$ cat config.mk
export PLATFORM = ihp-sg13g2
export DESIGN_NAME = mem_access_ctrl
export DESIGN_NICKNAME = d
export VERILOG_FILES = /design/src/rtl/mem_pkg.sv /design/src/rtl/mem_access_ctrl.sv
export SDC_FILE = /design/constraint.sdc
export NUM_CORES = 1
export LEC_CHECK = 0
export ABC_CLOCK_PERIOD_IN_PS = 1310
export BUFFER_PORTS_ARGS = -buffer_cell sg13g2_buf_4
export CAP_MARGIN = 25
export CORE_ASPECT_RATIO = 1.5
export CORE_MARGIN = 17
export CORE_UTILIZATION = 47
export CTS_CLUSTER_DIAMETER = 30
export CTS_CLUSTER_SIZE = 5
export DETAILED_ROUTE_END_ITERATION = 10
export GPL_TIMING_DRIVEN = 0
export PLACE_DENSITY = 0.81
export SLEW_MARGIN = 20
export SYNTH_ARGS = -nofsm -noshare
export SYNTH_HDL_FRONTEND = slang
export SYNTH_SLANG_ARGS = --single-unit
$ cat constraint.sdc
create_clock -name clk -period 1.31 [get_ports clk]
set_clock_uncertainty 0.2 [all_clocks]
set_input_delay 0 -clock clk [delete_from_list [all_inputs] [get_ports clk]]
set_output_delay 0 -clock clk [all_outputs]
set_load 0.02 [all_outputs]
$ cat src/rtl/mem_pkg.sv
// rtl/mem_pkg.sv - shared FSM state encoding and default widths for mem_access_ctrl
package mem_pkg;

  localparam int DEFAULT_DATA_WIDTH = 16;
  localparam int DEFAULT_ADDR_WIDTH = 16;

  typedef enum logic [2:0] {
    IDLE = 3'd0,
    WR   = 3'd1,
    RD_A = 3'd2,
    RD_D = 3'd3,
    RESP = 3'd4
  } state_t;

endpackage

$ cat src/rtl/mem_access_ctrl.sv
// rtl/mem_access_ctrl.sv - single-request memory access FSM with registered memory strobes
module mem_access_ctrl
  import mem_pkg::*;
#(
  parameter int DATA_WIDTH = DEFAULT_DATA_WIDTH,
  parameter int ADDR_WIDTH = DEFAULT_ADDR_WIDTH
) (
  input  logic                  clk,
  input  logic                  rst_n,
  input  logic                  req_valid,
  output logic                  req_ready,
  input  logic                  req_we,
  input  logic [ADDR_WIDTH-1:0] req_addr,
  input  logic [DATA_WIDTH-1:0] req_wdata,
  output logic                  resp_valid,
  input  logic                  resp_ready,
  output logic [DATA_WIDTH-1:0] resp_rdata,
  output logic [ADDR_WIDTH-1:0] mem_addr,
  output logic [DATA_WIDTH-1:0] mem_data,
  output logic                  mem_w,
  output logic                  mem_r,
  input  logic [DATA_WIDTH-1:0] mem_q
);

  state_t                state_q, state_d;
  logic [ADDR_WIDTH-1:0] mem_addr_q, mem_addr_d;
  logic [DATA_WIDTH-1:0] mem_data_q, mem_data_d;
  logic                  mem_w_q, mem_w_d;
  logic                  mem_r_q, mem_r_d;
  logic                  resp_valid_q, resp_valid_d;
  logic [DATA_WIDTH-1:0] resp_rdata_q, resp_rdata_d;

  always_ff @(posedge clk or negedge rst_n) begin
    if (!rst_n) begin
      state_q      <= IDLE;
      mem_addr_q   <= '0;
      mem_data_q   <= '0;
      mem_w_q      <= 1'b0;
      mem_r_q      <= 1'b0;
      resp_valid_q <= 1'b0;
      resp_rdata_q <= '0;
    end else begin
      state_q      <= state_d;
      mem_addr_q   <= mem_addr_d;
      mem_data_q   <= mem_data_d;
      mem_w_q      <= mem_w_d;
      mem_r_q      <= mem_r_d;
      resp_valid_q <= resp_valid_d;
      resp_rdata_q <= resp_rdata_d;
    end
  end

  // Strobes default low every cycle; address/data hold their last value.
  always_comb begin
    state_d      = state_q;
    mem_addr_d   = mem_addr_q;
    mem_data_d   = mem_data_q;
    mem_w_d      = 1'b0;
    mem_r_d      = 1'b0;
    resp_valid_d = resp_valid_q;
    resp_rdata_d = resp_rdata_q;
    case (state_q)
      IDLE: begin
        if (req_valid) begin
          mem_addr_d = req_addr;
          if (req_we) begin
            state_d    = WR;
            mem_data_d = req_wdata;
            mem_w_d    = 1'b1;
          end else begin
            state_d = RD_A;
            mem_r_d = 1'b1;
          end
        end
      end
      WR: state_d = IDLE;
      RD_A: begin
        state_d = RD_D;
        mem_r_d = 1'b1;
      end
      // mem_q settled at the negedge inside RD_D.
      RD_D: begin
        state_d      = RESP;
        resp_rdata_d = mem_q;
        resp_valid_d = 1'b1;
      end
      RESP: begin
        if (resp_ready) begin
          state_d      = IDLE;
          resp_valid_d = 1'b0;
        end
      end
      default: state_d = IDLE;
    endcase
  end

  assign req_ready  = (state_q == IDLE);
  assign resp_valid = resp_valid_q;
  assign resp_rdata = resp_rdata_q;
  assign mem_addr   = mem_addr_q;
  assign mem_data   = mem_data_q;
  assign mem_w      = mem_w_q;
  assign mem_r      = mem_r_q;

endmodule
==> key figures, run 1 <==
Run status
  – Outcome: complete, no violations

GRT
  – Initial antenna violation count: 0
  – Total grt overflow: 0
  – Largest net degree at the start of global routing: 9
  – Vias in the first global route: 1,833
  – First-pass GRT wire length: 14,890 µm
  – Tot GR Track Use: 9.560%

STA
  – # setup viols final: 0
  – Period utilization: 98.02%
  – Count of final max-slew check failures: 0
  – Number of max-fanout violations in the final report: 0
  – Slew margin rel.: 89.67%
  – Max Clk Rate: 778.8 MHz
  – Worst Tran Pin Value: 0.2589 ns
  – Shortest period the worst path allows: 1.284 ns
  – RSZ-0062 raised after global routing: yes
  – Hold Vio Cnt, Final: 0

CTS
  – Root Driver: buf_4
  – Skew-Pair Late Insertion Delay: 0.23 ns
  – CTS tree: done
  – Total clock sinks: 54
  – CTS Buffer Depth: 2
  – Num CTS Buffers: 9
  – CTS clk-pin slew, worst paths: 0.05 ns
  – CTS H-tree depth: 3

Placement
  – Placed Instances: 240
  – Placed cell areas: 0.005358 mm²
  – Gpl congestion: 0.5390
  – IO Port Bufs: 104
  – DP HPWL: 6381 µm

Logic synthesis
  – Largest family of logic cells by synthesized area: multiplexers
  – XOR/XNOR Fraction of Synth Area: 0%
  – Avg Inst Size Synth: 30.33 µm²
  – Simple-gate share of the synthesized area: 2.943%
  – Compound-Gate Fraction of Synth Area: 1.109%
  – Primary FF master, synth: dfrbpq_1
  – Sequential share of the synthesized area: 70.33%
  – Synth Net Count: 177
  – Post-synthesis instance total: 124
  – Proportion of synthesized area in mux cells: 23.16%
  – Synth top cells by count: 54 x dfrbpq_1, 48 x mux2_1, 3 x inv_1, 3 x nor3_1
  – Synth area leader: dfrbpq_1
  – Share of the synthesized area in the top cell type: 70.33%
  – Mapped cell area: 0.003761 mm²
  – Ys Warns: 1
  – Seq cells post-synth: 54
  – Synth area leaders: dfrbpq_1 70%, mux2_1 23%, buf_8 1.3%
  – Most frequent cell after synthesis: dfrbpq_1
  – Cell variety after synth: 17

Routing
  – DRC: 0
  – DR vias: 1,644
  – Routed wire length per instance: 32.60 µm
  – Antenna-violating nets left: 0
  – Post-DR vias/cell: 5.320
  – Pre-antenna DRT Iters: 4
  – Drt total wl: 10,070 µm
  – DRT iter0 DRCs: 128

Worst setup path
  – Worst EP required: 1.22 ns
  – Setup crit end kind: flip-flop
  – CP startpoint kind: flip-flop
  – CP max FO: 8
  – Critical path type: flip-flop to flip-flop
  – CP arrival: 1.20 ns

Layout
  – Diodes inserted: 0
  – Design Area, Final: 0.006407 mm²
  – Final core utilization: 83.51%
  – Share of layout cells above drive strength 1: 40.45%
  – Nets: 362
  – Layout overhead on the synthesized area: 70.33%
  – Final Non-Filler Cells: 309

Min path
  – Hold Crit Class: input pin to asynchronous set/reset pin

Pwr
  – Leakage power: 158.9 nW
  – Worst vdd ir: 8.719 mV
  – Power Density: 1071 mW/mm²

Die
  – Tap cells: 0
  – Core Area: 0.007671 mm²
  – Initial Util: 49.03%
  – I/O pins: 105
  – Std cell rows: 28
  – DIE AREA: 0.01537 mm²
  – Chip Height: 143.6 µm
  – Die X: 107.0 µm

Run
  – Max-cap violations: 0
[worst paths after layout]
path	startpoint	to	slack (ns)	cells past startpoint
max reg2reg	state_q[0]	mem_data[8]	0.03	6
min in group clk	state_q[0]	state_q[1]	0.11	1
min	rst_n	resp_rdata[1]	0.008	3
min reg2reg	state_q[0]	state_q[1]	0.11	1
max	state_q[0]	mem_data[8]	0.03	6
max in group asynchronous	rst_n	mem_data[2]	0.46	4
[layout by cell type (no fill, tap or decap)]
| cell | count |
|---|---|
| dfrbpq_2 | 3 |
| nand2_2 | 1 |
| a22oi_1 | 1 |
| nand3b_1 | 1 |
| nand3_1 | 1 |
| nand2b_1 | 1 |
| buf_1 | 16 |
| a21oi_1 | 2 |
| mux2_1 | 48 |
| buf_4 | 116 |
| nor3_2 | 1 |
| buf_2 | 1 |
| dlygate4sd3_1 | 52 |
| dfrbpq_1 | 51 |
| nor2_1 | 1 |
| buf_8 | 2 |
| nand2_1 | 1 |
| inv_1 | 5 |
| nor3_1 | 3 |
| a21o_1 | 1 |
| nor2_2 | 1 |
[per-stage QoR]
step	TNS [ns]	power, W	worst slack [ns]	hold slack (ns)
3_3_place_gp	0	0.005968	0.08988	-0.006259
5_1_grt	-0.2649	0.007165	-0.05152	0.01351
2_1_floorplan	0	0.004764	0.1063	-0.1030
6_report	0	0.006862	0.02598	0.007592
3_5_place_dp	-2.713	0.006035	-0.1462	-0.004761
4_1_cts	0	0.006782	0.04741	0.003444
[registers in the layout, summed over array words and instances (netlist names)]
register    flops
mem_w           1
mem_addr       16
mem_data       16
mem_r           1
state_q         3
resp_rdata     16
resp_valid      1
[layer usage]
layer | vias up | routed length [µm] | global-route usage (%)
Metal3 | 20 | 4356 | 13.68
Metal4 | 0 | 127 | 0
Metal1 | 850 | - | -
Metal5 | - | 0 | 0
Metal2 | 774 | 5587 | 25.97
[what timing repair did]
| item | in CTS | in global routing |
|---|---|---|
| endpoints found under the hold margin | 53 | 0 |
| hold buffers | 52 | 0 |
| setup buffers | 5 | 1 |
| pin swaps | 3 | 1 |
| setup endpoints to repair | 24 | 8 |
| resized for setup | 5 | 1 |
[final cells by class]
cell class / count / area (µm²)
Buffer: 4 / 76.20
Clock buffer: 9 / 130.6
Fill cell: 221 / 1265
Inverter: 3 / 16.33
Timing Repair Buffer: 174 / 2498
Clock inverter: 2 / 10.89
Sequential cell: 54 / 2651
Multi-Input combinational cell: 63 / 1023
[cell families (layout without fill, tap and decap cells)]
| logic type | Yosys count | after routing |
|---|---|---|
| buf+inv | 7 | 192 |
| compound gates | 4 | 4 |
| mux | 48 | 48 |
| flops | 54 | 54 |
| simple gates | 11 | 11 |
[worst max-delay path, stage by stage (launching register included)]
cell and delay (ns):
dfrbpq_2 0.22, nor3_2 0.14, nand3_1 0.12, buf_4 0.13, buf_8 0.09, buf_4 0.10, mux2_1 0.16
[report_power, final]
group          switching, W  total (W)  internal [W]
registers          0.000342    0.00368       0.00334
logic               0.00107    0.00257       0.00150
clock network      0.000356   0.000614      0.000258
total               0.00177    0.00686       0.00510
Power figures use the tool's default switching activity.
==> run 2: changes to the inputs <==
--- a/config.mk
+++ b/config.mk
@@ -6,15 +6,14 @@
 export NUM_CORES = 1
 export LEC_CHECK = 0
-export ABC_CLOCK_PERIOD_IN_PS = 1310
+export ABC_CLOCK_PERIOD_IN_PS = 1600
 export BUFFER_PORTS_ARGS = -buffer_cell sg13g2_buf_4
 export CAP_MARGIN = 25
 export CORE_ASPECT_RATIO = 1.5
 export CORE_MARGIN = 17
-export CORE_UTILIZATION = 47
-export CTS_CLUSTER_DIAMETER = 30
+export CORE_UTILIZATION = 51
 export CTS_CLUSTER_SIZE = 5
 export DETAILED_ROUTE_END_ITERATION = 10
 export GPL_TIMING_DRIVEN = 0
-export PLACE_DENSITY = 0.81
+export PLACE_DENSITY = 0.87
 export SLEW_MARGIN = 20
 export SYNTH_ARGS = -nofsm -noshare
==> constraint.sdc (replaced) <==
create_clock -name clk -period 1.6 [get_ports clk]
set_clock_uncertainty 0.2 [all_clocks]
set_input_delay 0 -clock clk [delete_from_list [all_inputs] [get_ports clk]]
set_output_delay 0 -clock clk [all_outputs]
set_load 0.01 [all_outputs]
==> run 2 against run 1 <==
Against the previous run: total power shrank 15%; clock-buffer cell count did not move; register-to-register slack worse by 0.02 ns; via count grew 21%; critical path type unchanged; first-iteration DRC count grew 110%; global-route usage increased by 2.3 points; clock power decreased by 12%.
==> key figures, run 2 (synthesis gave the netlist of run 1 again) <==
Run status
  – Outcome: complete, no violations

Layout
  – Final Non-Filler Cells: 322
  – Commonest non-fill, non-tap cell in the layout: buf_4
  – Share of layout cells above drive strength 1: 38.20%
  – Diodes inserted: 0
  – Final core utilization: 93.05%
  – Commonest non-fill, non-tap cells in the layout: 115 x buf_4, 65 x dlygate4sd3_1, 51 x dfrbpq_1, 48 x mux2_1, 18 x buf_1
  – Nets: 375
  – Layout overhead on the synthesized area: 75.74%

STA
  – Worst Tran Pin Value: 0.2972 ns
  – Number of max-fanout violations in the final report: 0
  – Slew margin rel.: 88.15%
  – Hold Vio Cnt, Final: 0
  – Final setup TNS: 0 ns
  – Count of final max-slew check failures: 0
  – Period utilization: 99.89%
  – Max Clk Rate: 625.7 MHz
  – Worst hold margin: 0.1236 ns
  – # setup viols final: 0
  – Shortest period the worst path allows: 1.598 ns

Routing
  – DR vias: 1,996
  – Pre-antenna DRT Iters: 4
  – Antenna-violating nets left: 0
  – Drt total wl: 13,550 µm
  – Routed wl Metal3: 4727 µm
  – Post-DR vias/cell: 6.199
  – Routed wire length per instance: 42.07 µm
  – WL Metal2: 7512 µm
  – DRC: 0
  – Metal4 routed WL: 1261 µm
  – DRT iter0 DRCs: 266

Die
  – I/O pins: 105
  – Initial Util: 52.95%
  – Chip Height: 139.2 µm
  – Tap cells: 0
  – Core Area: 0.007103 mm²
  – Std cell rows: 27
  – Die X: 104.1 µm
  – DIE AREA: 0.01449 mm²

Worst setup path
  – Reg2reg setup slack: 0.002 ns
  – Worst Reg2Reg Path Length in Cells: 5
  – Worst reg2reg path endpoint: mem_data[0]
  – Reg2Reg Launch Point: state_q[0]
  – CP startpoint kind: flip-flop
  – Crit-path slowest cell: dlygate4sd3_1
  – Critical path type: flip-flop to flip-flop
  – CP cell instances: nor3_2 -> nand3_1 -> buf_4 -> mux2_1 -> dlygate4sd3_1
  – Crit path largest cell delay: 0.40 ns
  – Crit path buf inv count: 2
  – Setup crit end kind: flip-flop
  – CP arrival: 1.51 ns
  – CP max FO: 8
  – Worst EP required: 1.52 ns
  – CP delay by family, top: buffers and inverters

CTS
  – CTS H-tree depth: 3
  – Num CTS Buffers: 9
  – CTS tree: done
  – Root Driver: buf_4
  – CTS Buffer Depth: 2
  – Total clock sinks: 54
  – Skew-Pair Late Insertion Delay: 0.23 ns
  – CTS clk-pin slew, worst paths: 0.06 ns

Min path
  – Hold Crit Class: flip-flop to flip-flop
  – WHS Endpoint: mem_data[6]
  – HP Start: mem_data[6]
  – Hold path depth: 1

Placement
  – IO Port Bufs: 104
  – Placed Instances: 240
  – DP HPWL: 6614 µm
  – Gpl congestion: 0.5549

GRT
  – Initial antenna violation count: 0
  – Total grt overflow: 0
  – Tot GR Track Use: 11.86%
  – First-pass GRT wire length: 17,630 µm
  – Vias in the first global route: 1,991
  – Largest net degree at the start of global routing: 9

Pwr
  – Power Density: 878.8 mW/mm²
  – Worst vdd ir: 8.184 mV
  – Leakage power: 118.7 nW

Run
  – Max-cap violations: 0
run 2: cell types whose count changed in the layout (fill, tap and decap cells not counted):
| cell | previous run | this run |
|---|---|---|
| buf_4 | 116 | 115 |
| buf_1 | 16 | 18 |
| buf_2 | 1 | 0 |
| dlygate4sd3_1 | 52 | 65 |
run 2: power by group:
part	internal, W	switching [W]
Clock	0.000213	0.000325
Sequential	0.00273	0.000349
Combinational	0.00140	0.000790
run 2: worst max-delay path by stage:
stage / endpoint / slack, ns / cells past startpoint / startpoint
3_3_place_gp: resp_rdata[12] / 0.40 / 4 / state_q[0]
2_1_floorplan: mem_data[10] / 0.46 / 5 / state_q[2]
6_report: mem_data[0] / 0.002 / 5 / state_q[0]
4_1_cts: mem_data[14] / 0.09 / 5 / state_q[2]
5_1_grt: mem_data[0] / -0.07 / 5 / state_q[0]
3_5_place_dp: resp_rdata[12] / 0.14 / 5 / state_q[0]
run 2: layer usage:
layer,global-route usage [%],vias to the layer above,part of all wire [%]
Metal3,13.79,120,35
Metal2,35.86,991,55
Metal1,-,880,-
Metal4,0.6298,5,9.3
Metal5,0,-,0.34
run 2: area by class of cell:
class / count / area [µm²]
plain buffers: 4 / 76.20
clock buffers: 9 / 130.6
clock inverters: 2 / 10.89
fillers: 149 / 493.5
inverters: 3 / 16.33
multi-input cells: 63 / 1023
flip-flops and latches: 54 / 2651
repair buffers: 187 / 2702
run 2: timing repair:
| action | CTS | global route |
|---|---|---|
| setup buffers | 0 | 6 |
| resized for setup | 0 | 3 |
| endpoints found under the hold margin | 53 | 0 |
| hold buffers | 65 | 0 |
| setup endpoints to repair | 0 | 29 |
run 2: through the flow:
step                worst slack (ns)  area (µm²)  power, W
finish                      0.001690        6610  0.005809
global route                -0.06713        6610  0.006022
CTS                          0.09423        6561  0.005483
detailed placement            0.1423        5358  0.004709
global placement              0.3963        5271  0.004639
floorplan                     0.4558        3761  0.003667
==> run 3: changes to the inputs <==
- BUFFER_PORTS_ARGS: -buffer_cell sg13g2_buf_4 -> not set
- CORE_UTILIZATION: 51 -> 55
- DONT_BUFFER_PORTS: not set -> 1
- PLACE_DENSITY: 0.87 -> 0.75
==> run 3 against run 2 <==
Against the previous run: the run now ends with max-fanout violations unresolved; sequential share of layout area grew 12 points; die area shrank 5.2%; worst setup slack gained 0.068 ns; wire length shrank 41%; sequential power grew 4%; sequential cell count is the same; total power shrank 19%; combinational power shrank 52%; core utilization shrank 16 points; first-iteration DRC count shrank 76%.
==> key figures, run 3 (synthesis gave the netlist of run 1 again) <==
Die
  – Core Area: 0.006604 mm²
  – I/O pins: 105
  – Std cell rows: 26
  – DIE AREA: 0.01373 mm²
  – Die X: 101.5 µm
  – Initial Util: 56.95%
  – Chip Height: 135.3 µm
  – Tap cells: 0

Layout
  – Share of layout cells above drive strength 1: 9.223%
  – Commonest non-fill, non-tap cell in the layout: dlygate4sd3_1
  – Storage element area: 0.002647 mm²
  – Commonest non-fill, non-tap cells in the layout: 66 x dlygate4sd3_1, 53 x dfrbpq_1, 48 x mux2_1, 11 x buf_4, 5 x inv_1
  – Area taken by multi-input logic gates: 0.001023 mm²
  – Layout overhead on the synthesized area: 34.88%
  – Nets: 259
  – # fillers: 211
  – Diodes inserted: 0

Placement
  – IO Port Bufs: 0
  – Gpl congestion: 0.5587
  – DP HPWL: 5318 µm

Run status
  – Outcome: complete, but fails checks
  – Failing checks: max-fanout violations

Pwr
  – Power Density: 931.6 mW/mm²
  – Leakage power: 152.9 nW
  – Internal Power: 0.003711 W
  – Worst vdd ir: 6.151 mV
  – Reg power frac: 67.7%
  – Gate power share: 22.2%
  – Switching Fraction: 21.48%
  – Psw: 0.001015 W
  – Clock power frac: 10.1%

Routing
  – Pre-antenna DRT Iters: 4
  – Post-DR vias/cell: 6.223
  – DRC: 0
  – DR vias: 1,282
  – Antenna-violating nets left: 0
  – Routed wire length per instance: 38.64 µm
  – DRT iter0 DRCs: 63
  – Drt total wl: 7960 µm

Run
  – Max-cap violations: 0

GRT
  – Largest net degree at the start of global routing: 55
  – Tot GR Track Use: 8.518%
  – First-pass GRT wire length: 11,940 µm
  – Initial antenna violation count: 0
  – Total grt overflow: 0
  – Vias in the first global route: 1,412

CTS
  – CTS tree: done
  – CTS Buffer Depth: 2
  – CTS clk-pin slew, worst paths: 0.05 ns
  – CTS H-tree depth: 3
  – Total clock sinks: 54
  – Num CTS Buffers: 9
  – Root Driver: buf_4
  – Skew-Pair Late Insertion Delay: 0.24 ns

STA
  – Period utilization: 95.63%
  – Final setup TNS: 0 ns
  – Max Clk Rate: 653.5 MHz
  – # setup viols final: 0
  – Number of max-fanout violations in the final report: 1
  – Count of final max-slew check failures: 0
  – Slew margin rel.: 90.15%
  – Shortest period the worst path allows: 1.530 ns
  – Worst Tran Pin Value: 0.2469 ns
  – Worst hold margin: 0.05114 ns
  – Hold Vio Cnt, Final: 0

Worst setup path
  – Critical path type: flip-flop to flip-flop
  – CP startpoint kind: flip-flop
  – Setup crit end kind: flip-flop
  – Worst EP required: 1.52 ns
  – CP arrival: 1.45 ns
  – CP max FO: 8
  – Worst Reg2Reg Path Length in Cells: 5

Min path
  – Hold path depth: 2
  – Hold Crit Class: input pin to flip-flop
==> run 3: layout make-up <==
class / count / area share, %
sequential: 54 / 52.18
timing repair buffer: 71 / 23.03
multi-input combinational: 63 / 20.17
clock buffer: 9 / 2.575
buffer: 4 / 1.502
inverter: 3 / 0.3219
clock inverter: 2 / 0.2146
==> run 3: path summary, 6_finish.rpt <==
check	from	slack (ns)	endpoint
worst max-delay path	state_q[0]	0.07	mem_data[1]
worst min-delay path	mem_q[10]	0.05	resp_rdata[10]
worst max register to register	state_q[0]	0.07	mem_data[1]
worst min register to register	state_q[2]	0.13	state_q[0]
max in group asynchronous	rst_n	0.92	mem_addr[4]
min in group asynchronous	rst_n	0.24	resp_rdata[9]
==> run 3: timing repair <==
| item | 4_1_cts | 5_1_grt |
|---|---|---|
| hold buffers | 65 | 2 |
| endpoints found under the hold margin | 107 | 54 |
| setup endpoints to repair | 0 | 9 |
| resized for setup | 0 | 1 |
| setup buffers | 0 | 1 |
==> run 3: worst max-delay path, stage by stage, from the launching register on <==
cell	delay, ns
dfrbpq_1	0.24
nor3_2	0.20
nand3_1	0.12
buf_4	0.13
mux2_1	0.14
dlygate4sd3_1	0.39
==> run 3: metrics by stage <==
step | instance area (µm²) | cells | utilization (%) | setup WS [ns] | total power, W
final | 5073 | 206 | 76.81 | 0.06986 | 0.004726
after global routing | 5073 | 206 | 76.81 | -0.002574 | 0.004932
after CTS | 4986 | 203 | 75.49 | 0.04793 | 0.004687
after detailed placement | 3783 | 127 | 57.28 | 0.1163 | 0.003919
after global placement | 3761 | 124 | 56.95 | 0.3230 | 0.003871
after floorplan | 3761 | 124 | - | 0.4558 | 0.003667
==> run 3: power groups by stage <==
stage / clock network [W] / registers [W] / logic [W]
5_1_grt: 0.000537 / 0.00327 / 0.00113
4_1_cts: 0.000488 / 0.00321 / 0.000984
2_1_floorplan: 0 / 0.00307 / 0.000598
3_5_place_dp: 0 / 0.00323 / 0.000688
6_report: 0.000478 / 0.00320 / 0.00105
3_3_place_gp: 0 / 0.00322 / 0.000654
==> run 3: per-layer routing <==
metal / wire length, µm / global-route usage, % / vias up / part of all wire (%)
Metal4: 70 / 0 / 0 / 0.88
Metal2: 4810 / 25.34 / 618 / 60
Metal3: 3079 / 11.09 / 15 / 39
Metal1: - / - / 649 / -
Metal5: 0 / 0 / - / 0
